`config.mk`:
```
export PLATFORM = ihp-sg13g2
export DESIGN_NAME = i2c_target2202
export DESIGN_NICKNAME = d
export VERILOG_FILES = /design/src/rtl/i2c_pkg2202.sv /design/src/rtl/i2c_sync_edge2202.sv /design/src/rtl/i2c_target2202.sv
export SDC_FILE = /design/constraint.sdc
export NUM_CORES = 1
export LEC_CHECK = 0
export BUFFER_PORTS_ARGS = -buffer_cell sg13g2_buf_2
export CORE_ASPECT_RATIO = 1.2
export CORE_MARGIN = 20
export CORE_UTILIZATION = 53
export DETAILED_ROUTE_END_ITERATION = 6
export PLACE_DENSITY = 0.78
export SYNTH_ARGS = -nofsm -noshare
export SYNTH_HDL_FRONTEND = slang
export SYNTH_SLANG_ARGS = --single-unit
```
`constraint.sdc`:
```
create_clock -name i_cclk -period 1.1 [get_ports i_cclk]
set_clock_uncertainty 0.05 [all_clocks]
set_input_delay 0.165 -clock i_cclk [delete_from_list [all_inputs] [get_ports i_cclk]]
set_output_delay 0.165 -clock i_cclk [all_outputs]
set_load 0.005 [all_outputs]
```
`src/rtl/i2c_pkg2202.sv`:
```
// Shared definitions for the i2c_target2202 responder: FSM state encoding,
// R/W bit meanings and the address-match rule.
package i2c_pkg2202;

  typedef enum logic [2:0] {
    IDLE = 3'd0,
    ADDR = 3'd1,
    AACK = 3'd2,
    WRX  = 3'd3,
    WACK = 3'd4,
    TXB  = 3'd5,
    RACK = 3'd6,
    IGNR = 3'd7
  } state_t;

  localparam logic RW_WRITE = 1'b0;
  localparam logic RW_READ  = 1'b1;

  // The general-call address is never claimed, even if own address is 0.
  function automatic logic addr_match(input logic [6:0] addr, input logic [6:0] own);
    return (addr == own) && (addr != 7'h00);
  endfunction

endpackage

```
`src/rtl/i2c_sync_edge2202.sv`:
```
// SCL/SDA synchroniser with bus event detection (edges, START, STOP).
// Optional 3-sample majority filter when I2C_TGT_GLITCH_FILTER_EN is defined.
module i2c_sync_edge2202 #(
  parameter int SYNC_STAGES = 2
) (
  input  logic clk,
  input  logic srst,
  input  logic i_scl,
  input  logic i_sda,
  output logic sda_s,
  output logic scl_rise,
  output logic scl_fall,
  output logic start_det,
  output logic stop_det
);

  localparam int MSB = SYNC_STAGES - 1;

  logic [MSB:0] scl_sync_q, scl_sync_d, sda_sync_q, sda_sync_d;
  logic         scl_f, sda_f;
  logic         scl_d1_q, scl_d1_d, sda_d1_q, sda_d1_d;
  logic         rise_q, rise_d, fall_q, fall_d, start_q, start_d, stop_q, stop_d;

  always_comb begin
    scl_sync_d = {scl_sync_q[MSB-1:0], i_scl};
    sda_sync_d = {sda_sync_q[MSB-1:0], i_sda};
  end

  always_ff @(posedge clk) begin
    if (srst) begin
      scl_sync_q <= '1;
      sda_sync_q <= '1;
    end else begin
      scl_sync_q <= scl_sync_d;
      sda_sync_q <= sda_sync_d;
    end
  end

`ifdef I2C_TGT_GLITCH_FILTER_EN
  logic [1:0] scl_hist_q, scl_hist_d, sda_hist_q, sda_hist_d;
  logic       scl_filt_q, scl_filt_d, sda_filt_q, sda_filt_d;

  function automatic logic maj3(input logic a, input logic b, input logic c);
    return (a & b) | (a & c) | (b & c);
  endfunction

  always_comb begin
    scl_hist_d = {scl_hist_q[0], scl_sync_q[MSB]};
    sda_hist_d = {sda_hist_q[0], sda_sync_q[MSB]};
    scl_filt_d = maj3(scl_sync_q[MSB], scl_hist_q[0], scl_hist_q[1]);
    sda_filt_d = maj3(sda_sync_q[MSB], sda_hist_q[0], sda_hist_q[1]);
  end

  always_ff @(posedge clk) begin
    if (srst) begin
      scl_hist_q <= 2'b11;
      sda_hist_q <= 2'b11;
      scl_filt_q <= 1'b1;
      sda_filt_q <= 1'b1;
    end else begin
      scl_hist_q <= scl_hist_d;
      sda_hist_q <= sda_hist_d;
      scl_filt_q <= scl_filt_d;
      sda_filt_q <= sda_filt_d;
    end
  end

  assign scl_f = scl_filt_q;
  assign sda_f = sda_filt_q;
`else
  assign scl_f = scl_sync_q[MSB];
  assign sda_f = sda_sync_q[MSB];
`endif

  // Events are registered so they line up with the delayed copies exported as sda_s.
  always_comb begin
    scl_d1_d = scl_f;
    sda_d1_d = sda_f;
    rise_d   = scl_f & ~scl_d1_q;
    fall_d   = ~scl_f & scl_d1_q;
    start_d  = scl_f & scl_d1_q & ~sda_f & sda_d1_q;
    stop_d   = scl_f & scl_d1_q & sda_f & ~sda_d1_q;
  end

  always_ff @(posedge clk) begin
    if (srst) begin
      scl_d1_q <= 1'b1;
      sda_d1_q <= 1'b1;
      rise_q   <= 1'b0;
      fall_q   <= 1'b0;
      start_q  <= 1'b0;
      stop_q   <= 1'b0;
    end else begin
      scl_d1_q <= scl_d1_d;
      sda_d1_q <= sda_d1_d;
      rise_q   <= rise_d;
      fall_q   <= fall_d;
      start_q  <= start_d;
      stop_q   <= stop_d;
    end
  end

  assign sda_s     = sda_d1_q;
  assign scl_rise  = rise_q;
  assign scl_fall  = fall_q;
  assign start_det = start_q;
  assign stop_det  = stop_q;

endmodule

```
`src/rtl/i2c_target2202.sv`:
```
// I2C target answering one fixed 7-bit address; open-drain SDA via o_sda_oe.
// Build option: I2C_TGT_GLITCH_FILTER_EN enables the input majority filter.
module i2c_target2202
  import i2c_pkg2202::*;
#(
  parameter logic [6:0] TGT_ADDR    = 7'h42,
  parameter int         SYNC_STAGES = 2
) (
  input  logic       i_cclk,
  input  logic       i_rst,
  input  logic       i_scl,
  input  logic       i_sda,
  output logic       o_sda_oe,
  output logic [7:0] o_rxdata,
  output logic       o_rx_valid,
  input  logic [7:0] i_txdata,
  output logic       o_tx_req,
  output logic       o_busy,
  output logic       o_rw
);

  logic sda_s, scl_rise, scl_fall, start_det, stop_det;

  i2c_sync_edge2202 #(.SYNC_STAGES(SYNC_STAGES)) u_sync (
    .clk      (i_cclk),
    .srst     (i_rst),
    .i_scl    (i_scl),
    .i_sda    (i_sda),
    .sda_s    (sda_s),
    .scl_rise (scl_rise),
    .scl_fall (scl_fall),
    .start_det(start_det),
    .stop_det (stop_det)
  );

  state_t     state_q, state_d;
  logic [7:0] shift_q, shift_d, rxdata_q, rxdata_d;
  logic [2:0] cnt_q, cnt_d;
  logic       done_q, done_d, sda_oe_q, sda_oe_d, rx_valid_q, rx_valid_d;
  logic       tx_req_q, tx_req_d, busy_q, busy_d, rw_q, rw_d;

  always_comb begin
    state_d    = state_q;
    shift_d    = shift_q;
    cnt_d      = cnt_q;
    done_d     = done_q;
    sda_oe_d   = sda_oe_q;
    rxdata_d   = rxdata_q;
    rx_valid_d = 1'b0;
    tx_req_d   = 1'b0;
    busy_d     = busy_q;
    rw_d       = rw_q;
    if (stop_det) begin
      state_d  = IDLE;
      sda_oe_d = 1'b0;
      busy_d   = 1'b0;
      cnt_d    = 3'd0;
      done_d   = 1'b0;
    end else if (start_det) begin
      state_d  = ADDR;
      sda_oe_d = 1'b0;
      cnt_d    = 3'd0;
      done_d   = 1'b0;
    end else begin
      case (state_q)
        ADDR: begin
          if (scl_rise && !done_q) begin
            shift_d = {shift_q[6:0], sda_s};
            cnt_d   = cnt_q + 3'd1;
            if (cnt_q == 3'd7) begin
              rw_d = sda_s;
              if (addr_match(shift_q[6:0], TGT_ADDR)) begin
                done_d = 1'b1;
              end else begin
                state_d = IGNR;
                busy_d  = 1'b0;
              end
            end
          end else if (scl_fall && done_q) begin
            done_d   = 1'b0;
            sda_oe_d = 1'b1;
            busy_d   = 1'b1;
            state_d  = AACK;
            if (rw_q == RW_READ) begin
              tx_req_d = 1'b1;
              shift_d  = i_txdata;
            end
          end
        end
        AACK: begin
          if (scl_fall) begin
            cnt_d  = 3'd0;
            done_d = 1'b0;
            if (rw_q == RW_READ) begin
              sda_oe_d = ~shift_q[7];
              state_d  = TXB;
            end else begin
              sda_oe_d = 1'b0;
              state_d  = WRX;
            end
          end
        end
        WRX: begin
          if (scl_rise && !done_q) begin
            shift_d = {shift_q[6:0], sda_s};
            cnt_d   = cnt_q + 3'd1;
            if (cnt_q == 3'd7) begin
              rxdata_d   = {shift_q[6:0], sda_s};
              rx_valid_d = 1'b1;
              done_d     = 1'b1;
            end
          end else if (scl_fall && done_q) begin
            sda_oe_d = 1'b1;
            done_d   = 1'b0;
            state_d  = WACK;
          end
        end
        WACK: begin
          if (scl_fall) begin
            sda_oe_d = 1'b0;
            state_d  = WRX;
          end
        end
        TXB: begin
          // The bit just driven ends on this fall; present the next one.
          if (scl_fall) begin
            shift_d = {shift_q[6:0], 1'b0};
            cnt_d   = cnt_q + 3'd1;
            if (cnt_q == 3'd7) begin
              sda_oe_d = 1'b0;
              done_d   = 1'b0;
              state_d  = RACK;
            end else begin
              sda_oe_d = ~shift_q[6];
            end
          end
        end
        RACK: begin
          if (scl_rise && !done_q) begin
            if (!sda_s) done_d = 1'b1;
            else        state_d = IGNR;
          end else if (scl_fall && done_q) begin
            tx_req_d = 1'b1;
            shift_d  = i_txdata;
            sda_oe_d = ~i_txdata[7];
            cnt_d    = 3'd0;
            done_d   = 1'b0;
            state_d  = TXB;
          end
        end
        default: ;
      endcase
    end
  end

  always_ff @(posedge i_cclk) begin
    if (i_rst) begin
      state_q    <= IDLE;
      shift_q    <= 8'h00;
      cnt_q      <= 3'd0;
      done_q     <= 1'b0;
      sda_oe_q   <= 1'b0;
      rxdata_q   <= 8'h00;
      rx_valid_q <= 1'b0;
      tx_req_q   <= 1'b0;
      busy_q     <= 1'b0;
      rw_q       <= 1'b0;
    end else begin
      state_q    <= state_d;
      shift_q    <= shift_d;
      cnt_q      <= cnt_d;
      done_q     <= done_d;
      sda_oe_q   <= sda_oe_d;
      rxdata_q   <= rxdata_d;
      rx_valid_q <= rx_valid_d;
      tx_req_q   <= tx_req_d;
      busy_q     <= busy_d;
      rw_q       <= rw_d;
    end
  end

  assign o_sda_oe   = sda_oe_q;
  assign o_rxdata   = rxdata_q;
  assign o_rx_valid = rx_valid_q;
  assign o_tx_req   = tx_req_q;
  assign o_busy     = busy_q;
  assign o_rw       = rw_q;

endmodule

```
==> results of run 1 <==
-- cells by family (layout without fill, tap and decap cells) --
kind of cell | count (synthesis) | in the layout
buffers and inverters | 35 | 141
XOR/XNOR | 3 | 3
multiplexers | 2 | 2
other | 1 | 38
flip-flops | 38 | 38
AO/OA/AOI/OAI | 78 | 78
AND/OR/NAND/NOR | 107 | 107
-- routing by layer --
| layer | vias up | global-route usage (%) | share of wire, % |
|---|---|---|---|
| Metal2 | 1079 | 20.9 | 55 |
| Metal5 | - | 0 | 0 |
| Metal3 | 122 | 10.8 | 37 |
| Metal4 | 0 | 0.0893 | 8.4 |
| Metal1 | 1204 | - | - |
-- path summary, 6_finish.rpt --
kind / startpoint / to / slack, ns
setup / recovery: state_q[1]$_SDFFE_PP0P_ / state_q[0]$_SDFFE_PP0P_ / -0.10
hold / removal: i_rst / o_rw$_SDFFE_PP0P_ / 0.06
setup reg to reg: state_q[1]$_SDFFE_PP0P_ / state_q[0]$_SDFFE_PP0P_ / -0.10
hold reg to reg: u_sync.scl_d1_q$_SDFF_PP1_ / u_sync.scl_rise$_SDFF_PP0_ / 0.22
-- layout make-up --
| type | count | share of cell area [%] |
|---|---|---|
| clock inverter | 2 | 0.201 |
| inverter | 15 | 1.57 |
| sequential | 38 | 34.5 |
| tie | 38 | 5.08 |
| multi-input combinational | 190 | 37.3 |
| clock buffer | 9 | 2.41 |
| timing repair buffer | 115 | 18.9 |
-- Yosys cell counts (all sizes together) --
cell type / number
and4: 3
a22oi: 3
buf: 20
nand2: 27
nand4: 6
a221oi: 11
a21oi: 34
a21o: 7
nor2: 16
nand3b: 6
nor2b: 8
xor2: 2
mux2: 2
nand2b: 6
or2: 9
nor4: 4
nand3: 8
dfrbpq: 38
and3: 1
and2: 2
nor3: 10
or3: 1
inv: 15
xnor2: 1
tiehi: 1
o21ai: 23
-- through the flow --
step | total power [uW] | utilization, % | setup WS (ns)
after global placement | 2040 | 68.5 | -0.0678
after floorplan | 1980 | - | 0.00257
after global routing | 2760 | 75.1 | -0.179
final | 2660 | 75.1 | -0.100
after detailed placement | 2040 | 68.5 | -0.115
after CTS | 2660 | 72.7 | -0.0599
-- worst reg2reg max path, delay by kind of cell, from the launching register on --
family          cells  stage delay [ns]
compound gates      2             0.28
buf+inv             2             0.18
flops               1             0.20
simple gates        3             0.35
-- flip-flops by register name, summed over array words and instances (netlist names), 2 cells and up --
name / count
o_rxdata: 8
shift_q: 8
cnt_q: 3
state_q: 3
u_sync.scl_sync_q: 2
u_sync.sda_sync_q: 2
-- power groups by stage --
stage	clock [uW]	combinational [uW]	sequential, uW
floorplan	0	93.9	1890
global placement	0	147	1890
global route	699	190	1870
finish	620	171	1870
CTS	637	158	1870
detailed placement	0	149	1890
-- timing repair --
item,CTS,global route
pin swaps,25,17
gates resized for setup,23,29
setup endpoints to repair,25,28
setup buffers,9,7
==> reports/results.tsv, run 1 <==
stage	metric	value	unit
status	status	complete, but fails checks	
status	violated checks	setup timing	
grt	vias in the first global route	2327	
sta	f_max	833	MHz
grt	Global Route Usage Sum	7.59	%
cells_and_area	share of layout cells above drive strength 1	25.6	%
worst_setup_path	CP Cell Sequence	buf_8 > nand3b_1 > a221oi_1 > nor3_2 > buf_2 > a21oi_2 > nand2b_1	
synth	leading area contributor after synthesis	dfrbpq_1	
cells_and_area	count of nets after finishing	419	
worst_setup_path	Crit. path cell count	7	
worst_setup_path	worst endpoint required time	1.15	ns
pwr	Leak Pwr	0.145	uW
sta	Worst Tran Pin Value	0.240	ns
routing	WL Metal4	735	um
sta	RSZ-0062 raised after global routing	true	
synth	XOR/XNOR Fraction of Synth Area	1.07	%
sta	final setup TNS	-1.51	ns
synth	mux cell area share after synthesis	0.888	%
clock_network	Root Driver	buf_4	
routing	Routed Antenna Nets	0	
clock_network	clock slew at reported path FFs	0.04	ns
clock_network	CTS tree	done	
die	TAP cells	0	
cells_and_area	synthesis-to-layout area growth	32.8	%
worst_setup_path	Crit path max-delay family	simple AND/OR/NAND/NOR gates	
placement	post-detail-place hpwl	6200	um
routing	Vias	2405	
worst_setup_path	startpoint types	flop	
clock_network	Hold-fix buffers, CTS	0	
routing	DRC	0	
cells_and_area	ANT cells	0	
sta	Final Max Slew Viols	0	
die	Die Height	136	um
clock_network	clock tree buffer depth	2	
worst_setup_path	critical path fanouts, max	7	
routing	DR iter-0 viols	191	
die	Die Wd	120	um
cells_and_area	commonest non-fill, non-tap cell in the layout	buf_1	
die	Core Area	0.00723	mm^2
synth	FF+latch count, synth	38	
synth	Synth Instances	264	
grt	largest net degree at the start of global routing	9	
routing	DR vias/cell	5.91	
synth	post-synthesis instance area	0.00409	mm^2
grt	initial antenna violation count	0	
sta	Fin. Hold Viols	0	
synth	largest family of logic cells by synthesized area	simple AND/OR/NAND/NOR gates	
sta	final hold slack	0.0558	ns
sta	final worst path period share	109	%
worst_setup_path	buffers plus inverters on the worst setup path	2	
cells_and_area	most frequent cells in the layout	buf_1, buf_2, tiehi, dfrbpq_1, o21ai_1	
synth	yosys warns	1	
min_path	hold path depth	2	
routing	DRT Metal2 WL	4810	um
pwr	clock network power share	23.3	%
cells_and_area	Post-Layout Inst Area	0.00543	mm^2
synth	register area share after synthesis	45.6	%
pwr	switching pwr	423	uW
placement	Placed Area	0.00495	mm^2
placement	routability cong.	0.484	
die	I/O pin count	25	
die	Initial Util	56.5	%
worst_setup_path	CP max stage delay	0.22	ns
pwr	Seq pwr share	70.2	%
placement	placed insts	381	
cells_and_area	fillers	330	
synth	syn avg cell area	15.5	um^2
synth	Synth area leaders	dfrbpq_1, a21oi_1, o21ai_1, nand2_1, a221oi_1	
pwr	switching share of total power	15.9	%
clock_network	CTS sink count	38	
sta	Setup Viol. Count Final	23	
worst_setup_path	critical path type	flop to flop	
worst_setup_path	CP max-delay cell	a221oi_1	
pwr	Pwr Density	490	mW/mm^2
synth	Simple-Gate Fraction of Synth Area	24.1	%
routing	Detailed Routing Iterations Pass 1	4	
routing	Metal3 routed WL	3220	um
sta	pins over their fanout limit	0	
clock_network	Num CTS Buffers	9	
clock_network	Clock Latency Late Sink	0.22	ns
die	# rows	24	
placement	Buffers on Ports	24	
pwr	VDD IR-drop max	0.00908	V
cells_and_area	register area	0.00187	mm^2
synth	Compound-Gate Fraction of Synth Area	19.7	%
die	die footprint	0.0164	mm^2
routing	total wire length	8770	um
synth	area share of the largest cell type after synthesis	45.6	%
sta	Rel. slew slack	90.4	%
clock_network	H-tree Lvls	3	
sta	post-route minimum period	1.20	ns
pwr	combinational share of power	6.4	%
cells_and_area	Non-Filler Instances	407	
run	Max Cap Violations	0	
worst_setup_path	CP arrival	1.25	ns
sta	Final WS setup	-0.100	ns
pwr	P_int	2240	uW
cells_and_area	area of the multi-input gates	0.00203	mm^2
worst_setup_path	Worst R2R Path Depth	7	
routing	Avg WL per Cell	21.5	um
grt	first-pass GRT wire length	13800	um
grt	GR Overflow Total	0	
worst_setup_path	Critical Path End Type	flop	
synth	post-synth cell types	35	
min_path	HP Class	input port to flop	
(Power assumes the default switching activity.)
==> run 2: changes to the inputs <==
--- a/config.mk
+++ b/config.mk
@@ -6,6 +6,7 @@
 export NUM_CORES = 1
 export LEC_CHECK = 0
 export BUFFER_PORTS_ARGS = -buffer_cell sg13g2_buf_2
+export CAP_MARGIN = 25
 export CORE_ASPECT_RATIO = 1.2
 export CORE_MARGIN = 20
 export CORE_UTILIZATION = 53
@@ -14,3 +15,4 @@
 export SYNTH_ARGS = -nofsm -noshare
 export SYNTH_HDL_FRONTEND = slang
 export SYNTH_SLANG_ARGS = --single-unit
+export TNS_END_PERCENT = 1
==> run 2 against run 1 <==
The flow still finishes with violations (setup timing). Combinational power shrank 4%. Worst hold slack improved by 0.0041 ns. Clock power shrank 0.8%. Via count fell by 4.0%.
==> reports/results.tsv, run 2 (same netlist as run 1, synthesis figures left out) <==
stage	metric	value	unit	change
sta	Final WS setup	-0.149	ns	-0.0488 ns
worst_setup_path	CP Cell Sequence	buf_8 > nand3b_1 > a221oi_1 > nor3_2 > buf_2 > a21oi_1 > nand2b_1		
cells_and_area	ANT cells	0		unchanged
clock_network	H-tree Lvls	3		unchanged
grt	GR Overflow Total	0		unchanged
placement	post-detail-place hpwl	6200	um	unchanged
clock_network	Root Driver	buf_4		
worst_setup_path	worst endpoint required time	1.14	ns	about the same
pwr	overall power	2650	uW	-0.42%
cells_and_area	Final Util	72.9	%	-2.2 points
run	Max Cap Violations	0		unchanged
worst_setup_path	critical path type	flop to flop		
die	Initial Util	56.5	%	unchanged
cells_and_area	commonest non-fill, non-tap cell in the layout	buf_1		
routing	Routed Antenna Nets	0		unchanged
sta	final worst path period share	114	%	+4.4 points
worst_setup_path	Worst Setup EP	state_q[0]$_SDFFE_PP0P_		
die	I/O pin count	25		unchanged
pwr	Leak Pwr	0.152	uW	+4.4%
routing	Vias	2309		-4.0%
sta	Fin. Hold Viols	0		unchanged
grt	Global Route Usage Sum	7.51	%	-0.077 points
worst_setup_path	Critical Path End Type	flop		
routing	Avg WL per Cell	20.5	um	-4.9%
worst_setup_path	Crit. path cell count	7		unchanged
sta	RSZ-0062 raised after global routing	true		
sta	Worst Tran Pin Value	0.210	ns	-0.0301 ns
worst_setup_path	startpoint types	flop		
worst_setup_path	Crit path max-delay family	simple AND/OR/NAND/NOR gates		
grt	vias in the first global route	2287		-1.7%
sta	post-route minimum period	1.25	ns	+0.0488 ns
clock_network	Num CTS Buffers	9		unchanged
worst_setup_path	critical path fanouts, max	7		unchanged
sta	f_max	801	MHz	-3.9%
grt	initial antenna violation count	0		unchanged
routing	DRC	0		unchanged
clock_network	Clock Latency Late Sink	0.22	ns	about the same
clock_network	CTS tree	done		
worst_setup_path	R2R Path End	state_q[0]$_SDFFE_PP0P_		
clock_network	clock slew at reported path FFs	0.04	ns	about the same
pwr	Pwr Density	503	mW/mm^2	+2.6%
worst_setup_path	worst r2r src	state_q[1]$_SDFFE_PP0P_		
die	# rows	24		unchanged
grt	largest net degree at the start of global routing	9		unchanged
min_path	HP Class	input port to flop		
routing	Detailed Routing Iterations Pass 1	4		unchanged
sta	Rel. slew slack	91.6	%	+1.2 points
min_path	min-delay src	i_rst		
cells_and_area	synthesis-to-layout area growth	28.9	%	
sta	Final Max Slew Viols	0		unchanged
pwr	VDD IR-drop max	0.0101	V	+11%
clock_network	CTS sink count	38		unchanged
clock_network	clock tree buffer depth	2		unchanged
sta	Setup Viol. Count Final	17		-26%
die	TAP cells	0		unchanged
worst_setup_path	buffers plus inverters on the worst setup path	2		unchanged
worst_setup_path	CP max-delay cell	a221oi_1		
grt	first-pass GRT wire length	13600	um	-1.2%
placement	pre-CTS WS	-0.115	ns	unchanged
die	die footprint	0.0164	mm^2	unchanged
sta	pins over their fanout limit	0		unchanged
clock_network	Hold-fix buffers, CTS	0		unchanged
die	Core Area	0.00723	mm^2	unchanged
worst_setup_path	Worst R2R Path Depth	7		unchanged
worst_setup_path	CP max stage delay	0.23	ns	about the same
die	Die Height	136	um	unchanged
status	violated checks	setup timing		
placement	Buffers on Ports	24		unchanged
worst_setup_path	CP arrival	1.29	ns	+0.04 ns
cells_and_area	most frequent cells in the layout	buf_1, tiehi, buf_2, dfrbpq_1, a21oi_1		
routing	DR vias/cell	5.80		-1.8%
cells_and_area	count of nets after finishing	410		-2.1%
placement	routability cong.	0.484		unchanged
status	status	complete, but fails checks		
worst_setup_path	startpoint of the worst setup timing path	state_q[1]$_SDFFE_PP0P_		
worst_setup_path	reg-to-reg setup timing slack	-0.15	ns	-0.05 ns
die	Die Wd	120	um	unchanged
routing	total wire length	8150	um	-7.0%
routing	DR iter-0 viols	113		-41%
sta	final hold slack	0.0599	ns	+0.00412 ns
cells_and_area	fillers	344		+4.2%
cells_and_area	share of layout cells above drive strength 1	20.6	%	-4.9 points
-- run 2: cell type report --
| cell class | count | area (um^2) | share of cell area [%] |
|---|---|---|---|
| multi-input combinational | 190 | 1940 | 36.9 |
| clock buffer | 9 | 131 | 2.48 |
| tie | 38 | 276 | 5.24 |
| sequential | 38 | 1870 | 35.5 |
| timing repair buffer | 106 | 954 | 18.1 |
| clock inverter | 2 | 10.9 | 0.207 |
| inverter | 15 | 83.5 | 1.58 |
-- run 2: repair_timing --
item	in CTS	in global routing
resized for setup	15	15
setup buffers	6	0
setup endpoints to repair	25	28
pin swaps	19	10
-- run 2: worst min-delay path by stage --
stage                                            to  slack [ns]  depth (start not counted)
CTS                               o_rw$_SDFFE_PP0P_        0.05                          2
global route        u_sync.scl_sync_q[0]$_SDFF_PP1_        0.04                          2
detailed placement       u_sync.scl_rise$_SDFF_PP0_        0.21                          1
global placement        u_sync.start_det$_SDFF_PP0_        0.20                          1
floorplan               u_sync.start_det$_SDFF_PP0_        0.19                          1
finish                            o_rw$_SDFFE_PP0P_        0.06                          2
-- run 2: per-stage QoR --
step,setup TNS [ns],cell area [um^2],instances
6_report,-1.15,5270,398
5_1_grt,-2.83,5270,398
4_1_cts,-0.578,5190,398
3_5_place_dp,-1.68,4950,381
3_3_place_gp,-0.957,4950,381
2_1_floorplan,0,4360,301
-- run 2: where the power goes --
part | internal (uW) | switching (uW)
Combinational | 68.6 | 96.4
Clock | 305 | 310
Sequential | 1860 | 7.76
-- run 2: metal layers --
layer | global-route usage (%) | vias to the layer above | wire length [um]
Metal2 | 20.7 | 1028 | 4440
Metal1 | - | 1188 | -
Metal3 | 10.7 | 93 | 3140
Metal5 | 0 | - | 0
Metal4 | 0.0893 | 0 | 569
==> run 3: changes to the inputs <==
--- a/config.mk
+++ b/config.mk
@@ -6,12 +6,13 @@
 export NUM_CORES = 1
 export LEC_CHECK = 0
 export BUFFER_PORTS_ARGS = -buffer_cell sg13g2_buf_2
-export CAP_MARGIN = 25
+export CAP_MARGIN = 20
 export CORE_ASPECT_RATIO = 1.2
 export CORE_MARGIN = 20
 export CORE_UTILIZATION = 53
 export DETAILED_ROUTE_END_ITERATION = 6
-export PLACE_DENSITY = 0.78
+export HOLD_SLACK_MARGIN = 0.15
+export PLACE_DENSITY = 0.75
 export SYNTH_ARGS = -nofsm -noshare
 export SYNTH_HDL_FRONTEND = slang
 export SYNTH_SLANG_ARGS = --single-unit
==> run 3 against run 2 <==
Critical endpoint is now shift_q[5]$_SDFFE_PP0P_. Core utilization rose by 3.6 points. The run still ends with setup timing unresolved. Critical path depth fell by 1. Sequential power barely moved. Sequential share of layout area fell by 1.7 points. Non-clock buffer count rose by 16. Highest routed layer is now Metal5. Combinational power rose by 16%. Wire length rose by 10%. Setup slack got worse by 0.016 ns. Worst hold slack improved by 0.11 ns.
==> reports/results.tsv, run 3 (same netlist as run 1, synthesis figures left out) <==
stage	metric	value	unit	change
sta	f_max	790	MHz	-1.3%
grt	initial antenna violation count	0		unchanged
clock_network	Root Driver	buf_4		
die	Core Area	0.00723	mm^2	unchanged
sta	pins over their fanout limit	0		unchanged
die	# rows	24		unchanged
grt	first-pass GRT wire length	13800	um	+1.6%
clock_network	clock slew at reported path FFs	0.04	ns	about the same
cells_and_area	share of layout cells above drive strength 1	20.8	%	+0.17 points
worst_setup_path	Critical Path End Type	flop		
routing	Avg WL per Cell	21.7	um	+6.0%
cells_and_area	Final Util	76.4	%	+3.6 points
routing	Routed Antenna Nets	0		unchanged
clock_network	CTS tree	done		
clock_network	CTS sink count	38		unchanged
routing	DR iter-0 viols	145		+28%
clock_network	Clock Latency Late Sink	0.23	ns	about the same
cells_and_area	commonest non-fill, non-tap cell in the layout	buf_1		
sta	Final WS setup	-0.166	ns	-0.0164 ns
routing	Metal3 routed WL	3200	um	+2.0%
clock_network	H-tree Lvls	3		unchanged
sta	RSZ-0062 raised after global routing	true		
placement	Buffers on Ports	24		unchanged
worst_setup_path	critical path type	flop to flop		
cells_and_area	Non-Filler Instances	414		+4.0%
clock_network	clock tree buffer depth	2		unchanged
pwr	Leak Pwr	0.141	uW	-6.8%
worst_setup_path	critical path fanouts, max	8		+1
pwr	Pwr Density	484	mW/mm^2	-3.7%
cells_and_area	most frequent cells in the layout	buf_1, tiehi, dfrbpq_1, buf_2		
sta	post-route minimum period	1.27	ns	+0.0164 ns
cells_and_area	synthesis-to-layout area growth	35.2	%	
placement	placed insts	380		-0.26%
routing	WL Metal4	682	um	+20%
grt	vias in the first global route	2279		-0.35%
cells_and_area	count of nets after finishing	426		+3.9%
die	TAP cells	0		unchanged
placement	post-detail-place hpwl	6640	um	+7.0%
routing	DRT Metal2 WL	5080	um	+14%
worst_setup_path	startpoint types	flop		
routing	DRC	0		unchanged
placement	routability cong.	0.489		+1.0%
grt	largest net degree at the start of global routing	9		unchanged
sta	Rel. slew slack	92.5	%	+0.91 points
die	Initial Util	56.5	%	unchanged
run	Max Cap Violations	0		unchanged
sta	Setup Viol. Count Final	18		+1
worst_setup_path	CP arrival	1.28	ns	about the same
die	Die Height	136	um	unchanged
routing	total wire length	8990	um	+10%
status	status	complete, but fails checks		
routing	Highest Signal Layer	Metal5		
status	violated checks	setup timing		
clock_network	Num CTS Buffers	9		unchanged
grt	GR Overflow Total	0		unchanged
sta	final hold slack	0.170	ns	+0.110 ns
worst_setup_path	worst endpoint required time	1.12	ns	-0.02 ns
grt	Global Route Usage Sum	7.69	%	+0.17 points
routing	DR vias/cell	5.72		-1.4%
pwr	VDD IR-drop max	0.00523	V	-48%
sta	Fin. Hold Viols	0		unchanged
die	die footprint	0.0164	mm^2	unchanged
sta	Final Max Slew Viols	0		unchanged
sta	final setup TNS	-1.05	ns	+0.0992 ns
routing	Detailed Routing Iterations Pass 1	4		unchanged
die	I/O pin count	25		unchanged
die	Die Wd	120	um	unchanged
sta	final worst path period share	115	%	+1.5 points
min_path	HP Class	input port to flop		
routing	Vias	2369		+2.6%
sta	Worst Tran Pin Value	0.187	ns	-0.0227 ns
cells_and_area	ANT cells	0		unchanged
## run 3: changes by cell type in the layout (fill, tap and decap cells not counted), sizes merged
| cell | previous run | this run |
|---|---|---|
| dlygate4sd3 | 0 | 10 |
| buf | 115 | 121 |
## run 3: routing by layer
metal | GRT usage, % | up-vias
Metal1 | - | 1230
Metal2 | 22.3 | 1035
Metal3 | 9.86 | 101
Metal4 | 0.327 | 3
Metal5 | 0 | -
## run 3: critical path, stage by stage (launching register included)
cell	delay [ns]
dfrbpq_2	0.23
buf_2	0.14
nand2_2	0.07
a21oi_2	0.15
buf_2	0.16
o21ai_1	0.12
a221oi_1	0.20
## run 3: metrics by stage
stage	power (uW)	setup WS [ns]	cell area, um^2
finish	2680	-0.166	5520
global route	2760	-0.190	5520
CTS	2680	-0.0605	5410
detailed placement	2040	-0.128	4960
global placement	2030	-0.0830	4960
floorplan	1980	0.00257	4360
## run 3: power by group
part	internal, uW	switching (uW)
sequential	1860	8.09
combinational	89.1	103
clock	305	310
## run 3: final timing paths
kind / from / to / slack [ns] / cells past startpoint
setup / recovery: state_q[2]$_SDFFE_PP0P_ / shift_q[5]$_SDFFE_PP0P_ / -0.17 / 6
hold / removal: i_rst / state_q[0]$_SDFFE_PP0P_ / 0.17 / 4
setup reg to reg: state_q[2]$_SDFFE_PP0P_ / shift_q[5]$_SDFFE_PP0P_ / -0.17 / 6
hold reg to reg: u_sync.sda_sync_q[1]$_SDFF_PP1_ / u_sync.start_det$_SDFF_PP0_ / 0.22 / 1
## run 3: repair_timing
action                                  CTS  global route
resized for setup                        17            15
hold buffers                             10             0
setup buffers                             9             5
endpoints found under the hold margin    13             0
pin swaps                                14            14
endpoints found under the setup margin   25            27
## run 3: cell type report
class                           instances  area (um^2)
Clock buffer                            9          131
Clock inverter                          2         10.9
Fill cell                             316         1700
Tie cell                               38          276
Multi-Input combinational cell        190         1970
Timing Repair Buffer                  122         1180
Inverter                               15         83.5
Sequential cell                        38         1870
